==> config.mk <==
export PLATFORM = asap7
export DESIGN_NAME = hazard_ctrl
export DESIGN_NICKNAME = d
export VERILOG_FILES = /design/src/rtl/hazard_ctrl.sv
export SDC_FILE = /design/constraint.sdc
export NUM_CORES = 1
export LEC_CHECK = 0
export CAP_MARGIN = 15
export CORE_AREA = 1.2 1.2 13 8.6
export CORNER = TC
export DETAILED_ROUTE_END_ITERATION = 8
export DIE_AREA = 0 0 14.2 9.8
export DONT_BUFFER_PORTS = 1
export PLACE_DENSITY = 0.82
export SETUP_SLACK_MARGIN = 50.0
export SYNTH_ARGS = -nofsm -noshare
export SYNTH_HDL_FRONTEND = slang
export SYNTH_SLANG_ARGS = --single-unit
==> constraint.sdc <==
# times in ps, capacitances in fF
create_clock -name i_clk -period 1140 [get_ports i_clk]
set_clock_uncertainty 20 [all_clocks]
set_input_delay 171 -clock i_clk [delete_from_list [all_inputs] [get_ports i_clk]]
set_output_delay 171 -clock i_clk [all_outputs]
set_load 3 [all_outputs]
==> src/rtl/hazard_ctrl.sv <==
// Hazard and control unit for the 5-stage RV32I pipe: stall/flush generation,
// EX-stage forwarding selects, LSU wait FSM and saturating perf counters.
module hazard_ctrl #(
    parameter int          CNT_W      = 32,
    parameter logic [1:0]  WB_SEL_MEM = 2'b01
) (
    input  logic             i_clk,
    input  logic             i_rst_n,
    input  logic [4:0]       rs1D,
    input  logic [4:0]       rs2D,
    input  logic [4:0]       rs1E,
    input  logic [4:0]       rs2E,
    input  logic [4:0]       rdE,
    input  logic             rd_wrenE,
    input  logic [1:0]       wb_selE,
    input  logic [4:0]       rdM,
    input  logic [4:0]       rdW,
    input  logic             rd_wrenM,
    input  logic             rd_wrenW,
    input  logic             mispredE,
    input  logic             mem_reqM,
    input  logic             mem_ackM,
    output logic             stallF,
    output logic             stallD,
    output logic             stallE,
    output logic             stallM,
    output logic             flushD,
    output logic             flushE,
    output logic             flushW,
    output logic [1:0]       fwd_aE,
    output logic [1:0]       fwd_bE,
    output logic [CNT_W-1:0] o_stall_cnt,
    output logic [CNT_W-1:0] o_flush_cnt
);

    localparam logic ST_RUN      = 1'b0;
    localparam logic ST_MEM_WAIT = 1'b1;

    localparam logic [CNT_W-1:0] CNT_ONE = {{(CNT_W-1){1'b0}}, 1'b1};
    localparam logic [CNT_W-1:0] CNT_MAX = {CNT_W{1'b1}};

    logic             state_reg;
    logic             state_next;
    logic [CNT_W-1:0] stall_cnt_reg;
    logic [CNT_W-1:0] flush_cnt_reg;

    logic             wait_hold;
    logic             load_use;

    always_comb begin
        state_next = state_reg;
        case (state_reg)
            ST_RUN:      if (mem_reqM && !mem_ackM) state_next = ST_MEM_WAIT;
            ST_MEM_WAIT: if (mem_ackM)              state_next = ST_RUN;
            default:                                state_next = ST_RUN;
        endcase
    end

    // The ack cycle already behaves like RUN so the pipe releases without a bubble.
    assign wait_hold = (state_reg == ST_MEM_WAIT) && !mem_ackM;

    assign load_use = (wb_selE == WB_SEL_MEM) && rd_wrenE && (rdE != 5'd0) &&
                      ((rdE == rs1D) || (rdE == rs2D));

    always_comb begin
        stallF = 1'b0;
        stallD = 1'b0;
        stallE = 1'b0;
        stallM = 1'b0;
        flushD = 1'b0;
        flushE = 1'b0;
        flushW = 1'b0;
        if (!i_rst_n) begin
            stallF = 1'b0;
        end else if (wait_hold) begin
            stallF = 1'b1;
            stallD = 1'b1;
            stallE = 1'b1;
            stallM = 1'b1;
            flushW = 1'b1;
        end else if (mispredE) begin
            // Redirect kills the younger instructions, so a pending load-use stall is moot.
            flushD = 1'b1;
            flushE = 1'b1;
        end else if (load_use) begin
            stallF = 1'b1;
            stallD = 1'b1;
            flushE = 1'b1;
        end
    end

    logic [4:0] rs_e [2];
    logic [1:0] fwd  [2];

    assign rs_e[0] = rs1E;
    assign rs_e[1] = rs2E;

    generate
        for (genvar gi = 0; gi < 2; gi++) begin : g_fwd
            always_comb begin
                fwd[gi] = 2'b00;
                if (!i_rst_n || rs_e[gi] == 5'd0)
                    fwd[gi] = 2'b00;
                else if (rd_wrenM && rdM == rs_e[gi])
                    fwd[gi] = 2'b10;
                else if (rd_wrenW && rdW == rs_e[gi])
                    fwd[gi] = 2'b01;
            end
        end
    endgenerate

    assign fwd_aE = fwd[0];
    assign fwd_bE = fwd[1];

    always_ff @(posedge i_clk or negedge i_rst_n) begin
        if (!i_rst_n) begin
            state_reg     <= ST_RUN;
            stall_cnt_reg <= '0;
            flush_cnt_reg <= '0;
        end else begin
            state_reg <= state_next;
            if (stallD && stall_cnt_reg != CNT_MAX)
                stall_cnt_reg <= stall_cnt_reg + CNT_ONE;
            if (flushD && mispredE && flush_cnt_reg != CNT_MAX)
                flush_cnt_reg <= flush_cnt_reg + CNT_ONE;
        end
    end

    assign o_stall_cnt = stall_cnt_reg;
    assign o_flush_cnt = flush_cnt_reg;

endmodule

== Word-level counts from Yosys, hierarchy flattened ==
Index checks and enable logic that the tools add are counted.

* Bits in registers: 65
* Input port bits: 45
* Output and inout bits: 75
* Logic and storage cells: 56

* $add $sub $neg: 2
* Eq/ne operators: 9
* Mux-type cells: 21
* Bitwise operators: 1
* Reductions and logical operators: 20

{| class="wikitable"
|+ Operators with widths
! operator !! number
|-
| $add A32 B1 Y32 const B || 2
|-
| $ne A32 B32 Y1 const B || 2
|-
| $eq A5 B5 Y1 || 6
|-
| $mux W1 || 16
|-
| $logic_and A1 B1 Y1 || 12
|-
| $logic_not A5 Y1 || 2
|-
| $mux W2 || 4
|-
| $reduce_bool A5 Y1 || 1
|-
| $logic_or A1 B1 Y1 || 3
|-
| $eq A2 B1 Y1 const B || 1
|-
| $logic_not A1 Y1 || 2
|-
| $pmux W1 S2 || 1
|-
| $not A1 Y1 || 1
|}

== Logic depth before layout (Yosys ltp) ==
Gate-level depths: netlist of the first run.

* Depth after elaboration: 9
* Mapped depth: 9
* Depth with buffers taken out: 7

== Least setup slack after synthesis of the first run ==
No wires, ideal clock.

* Path kind: input -> output
* Start point: in rdE[3]
* End point: out stallF
* Arrival: 352.3 ps
* Required time: 949.0 ps
* Setup slack: 596.7 ps
* Stages on the path: 6
* Buffers on the path: 1
* Cell sequence: OR5x1 -> AND4x1 -> OA211x2 -> NOR2x1 -> INVx1 -> BUFx2

* Cells in the longest elaborated chain, start to end: 7
* Elaborated cells between the ends (all ways): 10
* Those cells by class: 2 x eq/ne; 4 x mux; 4 x reduce/logical

{| class="wikitable"
|+ Ends and longest elaborated chain
! item !! line !! source
|-
| start, declared || 13 || <nowiki>input logic [4:0] rdE,</nowiki>
|-
| $eq A5 B5 Y1 / $reduce_bool A5 Y1 (equally long branches) || 63, 62 ||
|-
| $logic_or A1 B1 Y1 / $logic_and A1 B1 Y1 (equally long branches) || 63, 62 ||
|-
| $logic_and A1 B1 Y1 * || 62 || <nowiki>assign load_use = (wb_selE == WB_SEL_MEM) && rd_wrenE && (rdE != 5'd0) &&</nowiki>
|-
| $mux W1 * (4 in series) || n/a ||
|-
| end, declared || 23 || <nowiki>output logic stallF,</nowiki>
|}

Mark *: on every way between the ends. The rest lies on a longest branch, timed or not.

== Final worst setup path of the first run ==
* Start point: in i_rst_n
* End point: out stallF

* Cells in the longest elaborated chain, start to end: 1

{| class="wikitable"
|+ Ends and longest elaborated chain
! item !! line !! source
|-
| start, declared || 8 || <nowiki>input logic i_rst_n,</nowiki>
|-
| $mux W1 || n/a ||
|}

Every way passes these cells.

==> metrics.csv, run 1 <==
metric;value;unit
final-instance-count-excl-fill;503;
cp-end-kind;output port;
clock_tree.root_cell;BUFx4;
fin_setup_tns;0;ps
maximum_number_of_pins_on_one_net_before_global_route_repair;71;
drc;0;
critPathLaunch;i_rst_n;
worstPathArrival;380;ps
reported_max_cap_violation_count;0;
synth_warnings;1;
clock_transition_time_at_the_flip_flop_clock_pins_of_the_worst_setup_and_hold_paths;22;ps
hold_buffer_count_at_cts;0;
dieWidth;14.2;microns
fin_nets;491;
tritoncts;built;
post-cts-setup-buffers;0;
placedInstanceArea;59.3;sq um
syn_inst;380;
floorplan.initialDensity;67.7;%
num_antenna_cells;0;
slew_headroom;22.3;%
max_clock_freq;1750;MHz
grt_usage;9.46;%
synth-seq-cells;65;
timing.reg2reg.setup_slack;683;ps
m2_length;365;microns
timing.rr.end;o_stall_cnt[17];
power_per_cell_area;2500;nW/um^2
die_h;9.80;microns
cts_buffers;9;
cellLeakagePower;43.2;nW
status;completed;
placedCellCount;487;
synthesis.area;55.7;sq um
yosysSeqAreaShare;44.3;%
max_slew.worst_pin.slew;249;ps
worstReg2RegStart;o_stall_cnt[0];
grt_overflow_total;0;
crit_path_end;stallF;
min_from;o_flush_cnt[31];
htreeDepth;3;
worst-r2r-cell-count;6;
number_of_pins_with_negative_max_slew_slack_in_the_final_report;0;
start_kind;input port;
leading_cell_types_in_the_layout_fill_and_taps_excluded;INVx1, XNOR2x2, DFFASRHQNx1, TIEHIx1, OR3x1;
worstPathRequired;949;ps
wl_per_cell;2.12;microns
first_pass_grt_wire_length;1670;microns
path_max_fanout;70;
grt_pass1_vias;3318;
grt_setup_unrepaired;false;
worst_hold_path.num_cells;1;
insertion_delay;64;ps
fin_crit_sh;50.1;%
synth.lib_cells_used.distinct;24;
fp.coreArea;82.3;sq um
timing.final.setup_violations;0;
finish.utilization;74.2;%
vdd_ir_drop_max;0.977;mV
via_per_inst;7.29;
final_hold_viol_count;0;
worstSetupPathType;input port to output port;
hold_slack;39.5;ps
routabilityCongestion;0.568;
synth.avg_cell_area;0.146;sq um
max-clock-path-buffers;2;
hp-class;flip-flop to flip-flop;
detail_route.first_pass.iterations;3;
placement.io_buffers;0;
post_route_cells_drive_above_1_share;25.7;%
m4_wirelength;190;microns
maxUsedRoutingLayer;M5;
drt_iter0_markers;90;
detailroute.via_count;3667;
final_period_minus_worst_setup_slack;571;ps
post_detail_place_hpwl;847;microns
drt_wl_total;1070;microns
clock_sink_count;65;
post_cts_resize_count;0;
ant_nets;0;
ioPinCount;120;
final_common_cell;INVx1;
die-area;139;sq um
m3_wirelength;451;microns
flow.area_growth_from_synthesis;9.72;%
post-route-cell-area;61.1;sq um
core.rowCount;26;
## synth_stat cells
library cell / instances / area share, %
AND2x2: 16 / 2.5
OA21x2: 8 / 1.5
OR4x1: 27 / 5.0
OR3x1: 35 / 5.5
AO22x1: 1 / 0.24
DFFASRHQNx1: 65 / 44
OR2x2: 8 / 1.3
AOI21x1: 7 / 1.5
NOR2x1: 13 / 2.0
AO21x1: 3 / 0.47
OA211x2: 2 / 0.42
BUFx3: 1 / 0.16
AND4x1: 6 / 1.1
AOI22x1: 1 / 0.26
INVx1: 73 / 5.7
NOR3x1: 3 / 0.86
AND5x1: 5 / 1.0
XNOR2x2: 66 / 19
TIEHIx1: 1 / 0.079
NAND2x1: 4 / 0.63
OAI21x1: 15 / 3.1
BUFx2: 8 / 1.0
OR5x1: 8 / 1.7
AND3x1: 4 / 0.63
## how the worst min path moves through the flow
stage                       to
3_3_place_gp   o_flush_cnt[31]
2_1_floorplan  o_flush_cnt[31]
4_1_cts        o_flush_cnt[31]
6_report       o_flush_cnt[31]
5_1_grt        o_flush_cnt[31]
3_5_place_dp   o_flush_cnt[31]
## stage by stage
step	setup slack, ps	power, W
finish	569	0.000153
CTS	602	0.000153
floorplan	597	0.000101
global placement	603	0.000104
global route	571	0.000157
detailed placement	601	0.000104
## cell families (layout without fill, tap and decap cells)
family,after synthesis,count (layout),synth area share (%)
and+or+nand+nor,129,129,22.2
buffers and inverters,82,89,6.94
xor gates and xnor gates,66,66,19.0
DFF,65,65,44.3
AOI/OAI and AO/OA,37,37,7.47
other,1,65,0.0786
## where the power goes
part           switching, W  total (W)  leakage (nW)  internal (W)
Combinational     0.0000182  0.0000332          29.6     0.0000149
Sequential       0.00000820  0.0000693          11.4     0.0000611
Clock             0.0000264  0.0000500          2.20     0.0000236
Total             0.0000529   0.000153          43.2     0.0000997
## critical path: stages
cell and delay [ps]:
AND3x1 84, NOR2x1 38, INVx1 53
## cell type report
| type | count | area, sq um |
|---|---|---|
| multi-input combinational | 232 | 27.1 |
| sequential | 65 | 24.6 |
| fill | 434 | 21.2 |
| inverter | 73 | 3.19 |
| tie | 65 | 2.84 |
| tap | 52 | 1.52 |
| clock buffer | 11 | 1.33 |
| clock inverter | 5 | 0.437 |
## per-layer routing
layer	GRT usage [%]	vias up
M6	0	0
M7	0	-
M4	5.97	66
M1	-	1315
M5	3.55	0
M2	20.9	1967
M3	16.6	319
Power figures use the tool's default switching activity.
==> run 2: changes to the inputs <==
--- a/config.mk
+++ b/config.mk
@@ -6,12 +6,12 @@
 export NUM_CORES = 1
 export LEC_CHECK = 0
 export CAP_MARGIN = 15
-export CORE_AREA = 1.2 1.2 13 8.6
+export CORE_AREA = 1.2 1.2 14.1 9.2
 export CORNER = TC
 export DETAILED_ROUTE_END_ITERATION = 8
-export DIE_AREA = 0 0 14.2 9.8
+export DIE_AREA = 0 0 15.3 10.4
 export DONT_BUFFER_PORTS = 1
-export PLACE_DENSITY = 0.82
+export PLACE_DENSITY = 0.74
 export SETUP_SLACK_MARGIN = 50.0
 export SYNTH_ARGS = -nofsm -noshare
 export SYNTH_HDL_FRONTEND = slang
==> constraint.sdc (replaced) <==
# times in ps, capacitances in fF
create_clock -name i_clk -period 500 [get_ports i_clk]
set_clock_uncertainty 20 [all_clocks]
set_input_delay 75 -clock i_clk [delete_from_list [all_inputs] [get_ports i_clk]]
set_output_delay 75 -clock i_clk [all_outputs]
set_load 3 [all_outputs]
==> run 2 against run 1 <==
Net effect: register-to-register slack got worse by 600 ps; die area is 14% higher; non-clock buffer count is 6 higher; wire length increased by 3.7%; critical path depth grew 3; sequential power up 130%; combinational power increased by 140%; final cell count increased by 2.4%; hold slack got worse by 33 ps.
==> metrics.csv, run 2 (synthesis results as in run 1) <==
metric;value;unit
tritoncts;built;
max_slew.worst_pin.slew;228;ps
floorplan.initialDensity;55.3;%
leading_cell_types_in_the_layout_fill_and_taps_excluded;INVx1, XNOR2x2, DFFASRHQNx1, TIEHIx1, OR3x1;
post_route_cells_drive_above_1_share;26.7;%
post_detail_place_hpwl;869;microns
detailroute.via_count;3678;
worst-r2r-cell-count;6;
worstPathArrival;440;ps
die_h;10.4;microns
first_pass_grt_wire_length;1700;microns
status;completed;
final_common_cell;INVx1;
m4_wirelength;191;microns
detail_route.first_pass.iterations;4;
placedInstanceArea;59.6;sq um
routabilityCongestion;0.594;
final_period_minus_worst_setup_slack;414;ps
fin_setup_tns;0;ps
core.rowCount;29;
drt_iter0_markers;136;
number_of_pins_with_negative_max_slew_slack_in_the_final_report;0;
m3_wirelength;454;microns
m2_length;393;microns
vdd_ir_drop_max;1.93;mV
dieWidth;15.3;microns
htreeDepth;3;
ioPinCount;120;
worstPathRequired;526;ps
clock_transition_time_at_the_flip_flop_clock_pins_of_the_worst_setup_and_hold_paths;23;ps
path_max_fanout;29;
register_area;24.6;sq um
ant_nets;0;
via_per_inst;7.14;
hold_buffer_count_at_cts;4;
cts_buffers;9;
reported_max_cap_violation_count;0;
timing.final.ws_setup;85.7;ps
flow.area_growth_from_synthesis;11.0;%
fillers;544;
start_kind;flip-flop;
hp-class;input port to async pin;
maximum_number_of_pins_on_one_net_before_global_route_repair;66;
num_antenna_cells;0;
grt_overflow_total;0;
cp-end-kind;flip-flop;
insertion_delay;63;ps
die-area;159;sq um
placement.io_buffers;0;
multiInputGateArea;27.1;sq um
clock_sink_count;65;
timing.final.setup_violations;0;
fp.coreArea;101;sq um
slew_headroom;28.8;%
cellLeakagePower;44.0;nW
max_clock_freq;2410;MHz
worstSetupPathType;flip-flop to flip-flop;
fin_crit_sh;82.9;%
post-cts-setup-buffers;0;
grt_usage;8.45;%
wl_per_cell;2.14;microns
post-route-cell-area;61.8;sq um
grt_setup_unrepaired;false;
clock_tree.root_cell;BUFx4;
drt_wl_total;1100;microns
fin_nets;497;
final_hold_viol_count;0;
detailedPlace.worstSlack;75.4;ps
drc;0;
grt_pass1_vias;3317;
max-clock-path-buffers;2;
power_per_cell_area;5670;nW/um^2
==> run 2: cell count changes in the layout (fill, tap and decap cells not counted) <==
cell / change
BUFx2: +3
BUFx3: +2
BUFx8: +2
BUFx10: -1
INVx3: -1
INVx4: +1
==> run 2: layout make-up <==
| type | instances | area share, % |
|---|---|---|
| tap | 58 | 2.74 |
| clock buffer | 11 | 2.10 |
| clock inverter | 5 | 0.731 |
| sequential | 65 | 39.9 |
| timing repair buffer | 6 | 0.920 |
| multi-input combinational | 232 | 43.9 |
| tie | 65 | 4.60 |
| inverter | 73 | 5.17 |
==> run 2: report_power, final <==
part / internal (W) / switching, W
Sequential: 0.000139 / 0.0000186
Clock: 0.0000522 / 0.0000600
Combinational: 0.0000349 / 0.0000451
Total: 0.000226 / 0.000124
==> run 2: metal layers <==
metal / GRT usage [%] / part of all wire (%) / vias up
M4: 5.48 / 17 / 75
M2: 19.2 / 36 / 1979
M7: 0 / 0 / -
M3: 14.4 / 41 / 297
M1: - / - / 1327
M5: 3.02 / 5.9 / 0
M6: 0 / 0 / 0
==> run 2: per-stage QoR <==
stage          hold WS, ps  instances  power, W  util [%]
2_1_floorplan         33.8        444  0.000230         -
3_3_place_gp          35.1        495  0.000237      59.3
3_5_place_dp          35.0        495  0.000239      59.3
4_1_cts               12.5        515  0.000353      61.4
5_1_grt               5.54        515  0.000363      61.4
6_report              6.57        515  0.000350      61.4
==> run 2: worst paths after layout <==
| check | endpoint | from | slack [ps] |
|---|---|---|---|
| setup / recovery | o_stall_cnt[17] | o_stall_cnt[0] | 86 |
| hold / removal | o_flush_cnt[22] | i_rst_n | 7 |
| setup reg to reg | o_stall_cnt[17] | o_stall_cnt[0] | 86 |
| hold reg to reg | o_flush_cnt[31] | o_flush_cnt[31] | 40 |
| max in group asynchronous | o_flush_cnt[10] | i_rst_n | 398 |
| min in group i_clk | state_reg | mem_ackM | 14 |
==> run 2: worst max-delay path: stages (launching register included) <==
cell,delay [ps]
DFFASRHQNx1,78
OR4x1,57
OR4x1,51
OR3x1,38
OAI21x1,56
NOR2x1,51
XNOR2x2,39
==> run 3: changes to the inputs <==
--- a/config.mk
+++ b/config.mk
@@ -6,12 +6,12 @@
 export NUM_CORES = 1
 export LEC_CHECK = 0
 export CAP_MARGIN = 15
-export CORE_AREA = 1.2 1.2 14.1 9.2
+export CORE_AREA = 1.2 1.2 13.5 8.8
 export CORNER = TC
 export DETAILED_ROUTE_END_ITERATION = 8
-export DIE_AREA = 0 0 15.3 10.4
+export DIE_AREA = 0 0 14.7 10
 export DONT_BUFFER_PORTS = 1
-export PLACE_DENSITY = 0.74
+export PLACE_DENSITY = 0.77
 export SETUP_SLACK_MARGIN = 50.0
 export SYNTH_ARGS = -nofsm -noshare
 export SYNTH_HDL_FRONTEND = slang
==> constraint.sdc (replaced) <==
# times in ps, capacitances in fF
create_clock -name i_clk -period 420 [get_ports i_clk]
set_clock_uncertainty 20 [all_clocks]
set_input_delay 63 -clock i_clk [delete_from_list [all_inputs] [get_ports i_clk]]
set_output_delay 63 -clock i_clk [all_outputs]
set_load 3 [all_outputs]
==> run 3 against run 2 <==
Net effect: die area decreased by 7.6%; hold slack worse by 0.44 ps; critical path type unchanged; critical endpoint is now o_flush_cnt[29]; design area increased by 3.5%; core utilization increased by 10 points.
==> metrics.csv, run 3 (synthesis results as in run 1) <==
metric;value;unit
status;completed;
die-area;147;sq um
max_clock_freq;2670;MHz
flow.area_growth_from_synthesis;14.9;%
routabilityCongestion;0.577;
drt_wl_total;1160;microns
cellLeakagePower;48.5;nW
max-clock-path-buffers;2;
m2_length;393;microns
m3_wirelength;480;microns
wl_per_cell;2.17;microns
timing.final.setup_violations;0;
ioPinCount;120;
final_common_cell;INVx1;
grt_usage;9.59;%
maxUsedRoutingLayer;M5;
detail_route.first_pass.iterations;4;
worstPathRequired;442;ps
clock_transition_time_at_the_flip_flop_clock_pins_of_the_worst_setup_and_hold_paths;20;ps
die_h;10;microns
start_kind;flip-flop;
clock_tree.root_cell;BUFx4;
hp-class;input port to flip-flop;
final_hold_viol_count;0;
number_of_pins_with_negative_max_slew_slack_in_the_final_report;0;
dieWidth;14.7;microns
path_max_fanout;5;
total_power;0.000428;W
grt_setup_unrepaired;true;
finish.utilization;71.5;%
final-instance-count-excl-fill;533;
slew_headroom;53.0;%
drt_iter0_markers;64;
post_route_cells_drive_above_1_share;31.1;%
floorplan.initialDensity;62.3;%
fp.coreArea;89.4;sq um
vdd_ir_drop_max;2.10;mV
htreeDepth;3;
core.rowCount;27;
placement.io_buffers;0;
post_detail_place_hpwl;886;microns
detailroute.via_count;3855;
post-route-cell-area;63.9;sq um
grt_overflow_total;0;
placedCellCount;497;
reported_max_cap_violation_count;0;
first_pass_grt_wire_length;1750;microns
ant_nets;0;
drc;0;
m4_wirelength;209;microns
maximum_number_of_pins_on_one_net_before_global_route_repair;66;
tritoncts;built;
via_per_inst;7.23;
fin_setup_tns;0;ps
final_period_minus_worst_setup_slack;375;ps
worstSetupPathType;flip-flop to flip-flop;
fin_nets;522;
insertion_delay;62;ps
cp-end-kind;flip-flop;
num_antenna_cells;0;
leading_cell_types_in_the_layout_fill_and_taps_excluded;INVx1, XNOR2x2, DFFASRHQNx1, TIEHIx1, OR3x1;
placedInstanceArea;60.2;sq um
clock_sink_count;65;
grt_pass1_vias;3452;
cts_buffers;9;
fin_crit_sh;89.3;%
power_per_cell_area;6690;nW/um^2
worstPathArrival;397;ps
max_slew.worst_pin.slew;150;ps
==> run 3: metal layers <==
layer	vias up	global-route usage, %
M1	1374	-
M2	2057	21.1
M3	345	16.7
M4	79	6.21
M5	0	3.59
M6	0	0
M7	-	0
==> run 3: where the power goes <==
| group | leakage [nW] | switching (W) | internal [W] |
|---|---|---|---|
| logic | 35.2 | 0.0000688 | 0.0000572 |
| clock network | 1.86 | 0.0000592 | 0.0000645 |
| registers | 11.4 | 0.0000122 | 0.000166 |
==> run 3: what timing repair did <==
action / in CTS / in global routing
setup endpoints to repair: 33 / 24
hold buffers: 4 / 1
setup buffers: 10 / 7
pin swaps: 2 / 6
hold endpoints to repair: 66 / 5
cloned: 1 / 0
==> run 3: cell type report <==
cell class / count / area (sq um)
fillers: 451 / 25.4
clock buffers: 13 / 1.52
inverters: 73 / 3.19
repair buffers: 31 / 2.86
flip-flops and latches: 65 / 24.6
tie cells: 65 / 2.84
multi-input cells: 232 / 27.3
well taps: 54 / 1.57
==> run 3: path summary, 6_finish.rpt <==
check | slack (ps) | end | from | cells after the start
max | 45 | o_flush_cnt[29] | o_flush_cnt[0] | 6
min | 6 | state_reg | mem_ackM | 3
max reg2reg | 45 | o_flush_cnt[29] | o_flush_cnt[0] | 6
min reg2reg | 43 | o_flush_cnt[31] | o_flush_cnt[31] | 1
max in group asynchronous | 312 | o_flush_cnt[18] | i_rst_n | 3
min in group asynchronous | 11 | o_stall_cnt[23] | i_rst_n | 3
==> run 3: metrics by stage <==
step / hold slack, ps / worst slack, ps
after floorplan: 21.8 / 27.8
after global placement: 23.0 / 24.9
after detailed placement: 23.4 / 17.5
after CTS: 2.62 / 46.1
after global routing: 2.25 / 36.2
final: 6.13 / 45.1
==> run 3: critical path: stages, from the launching register on <==
cell,delay [ps]
DFFASRHQNx1,63
OR5x1,54
OR5x1,63
OR3x1,39
OR4x2,55
OR4x1,46
AOI21x1,15
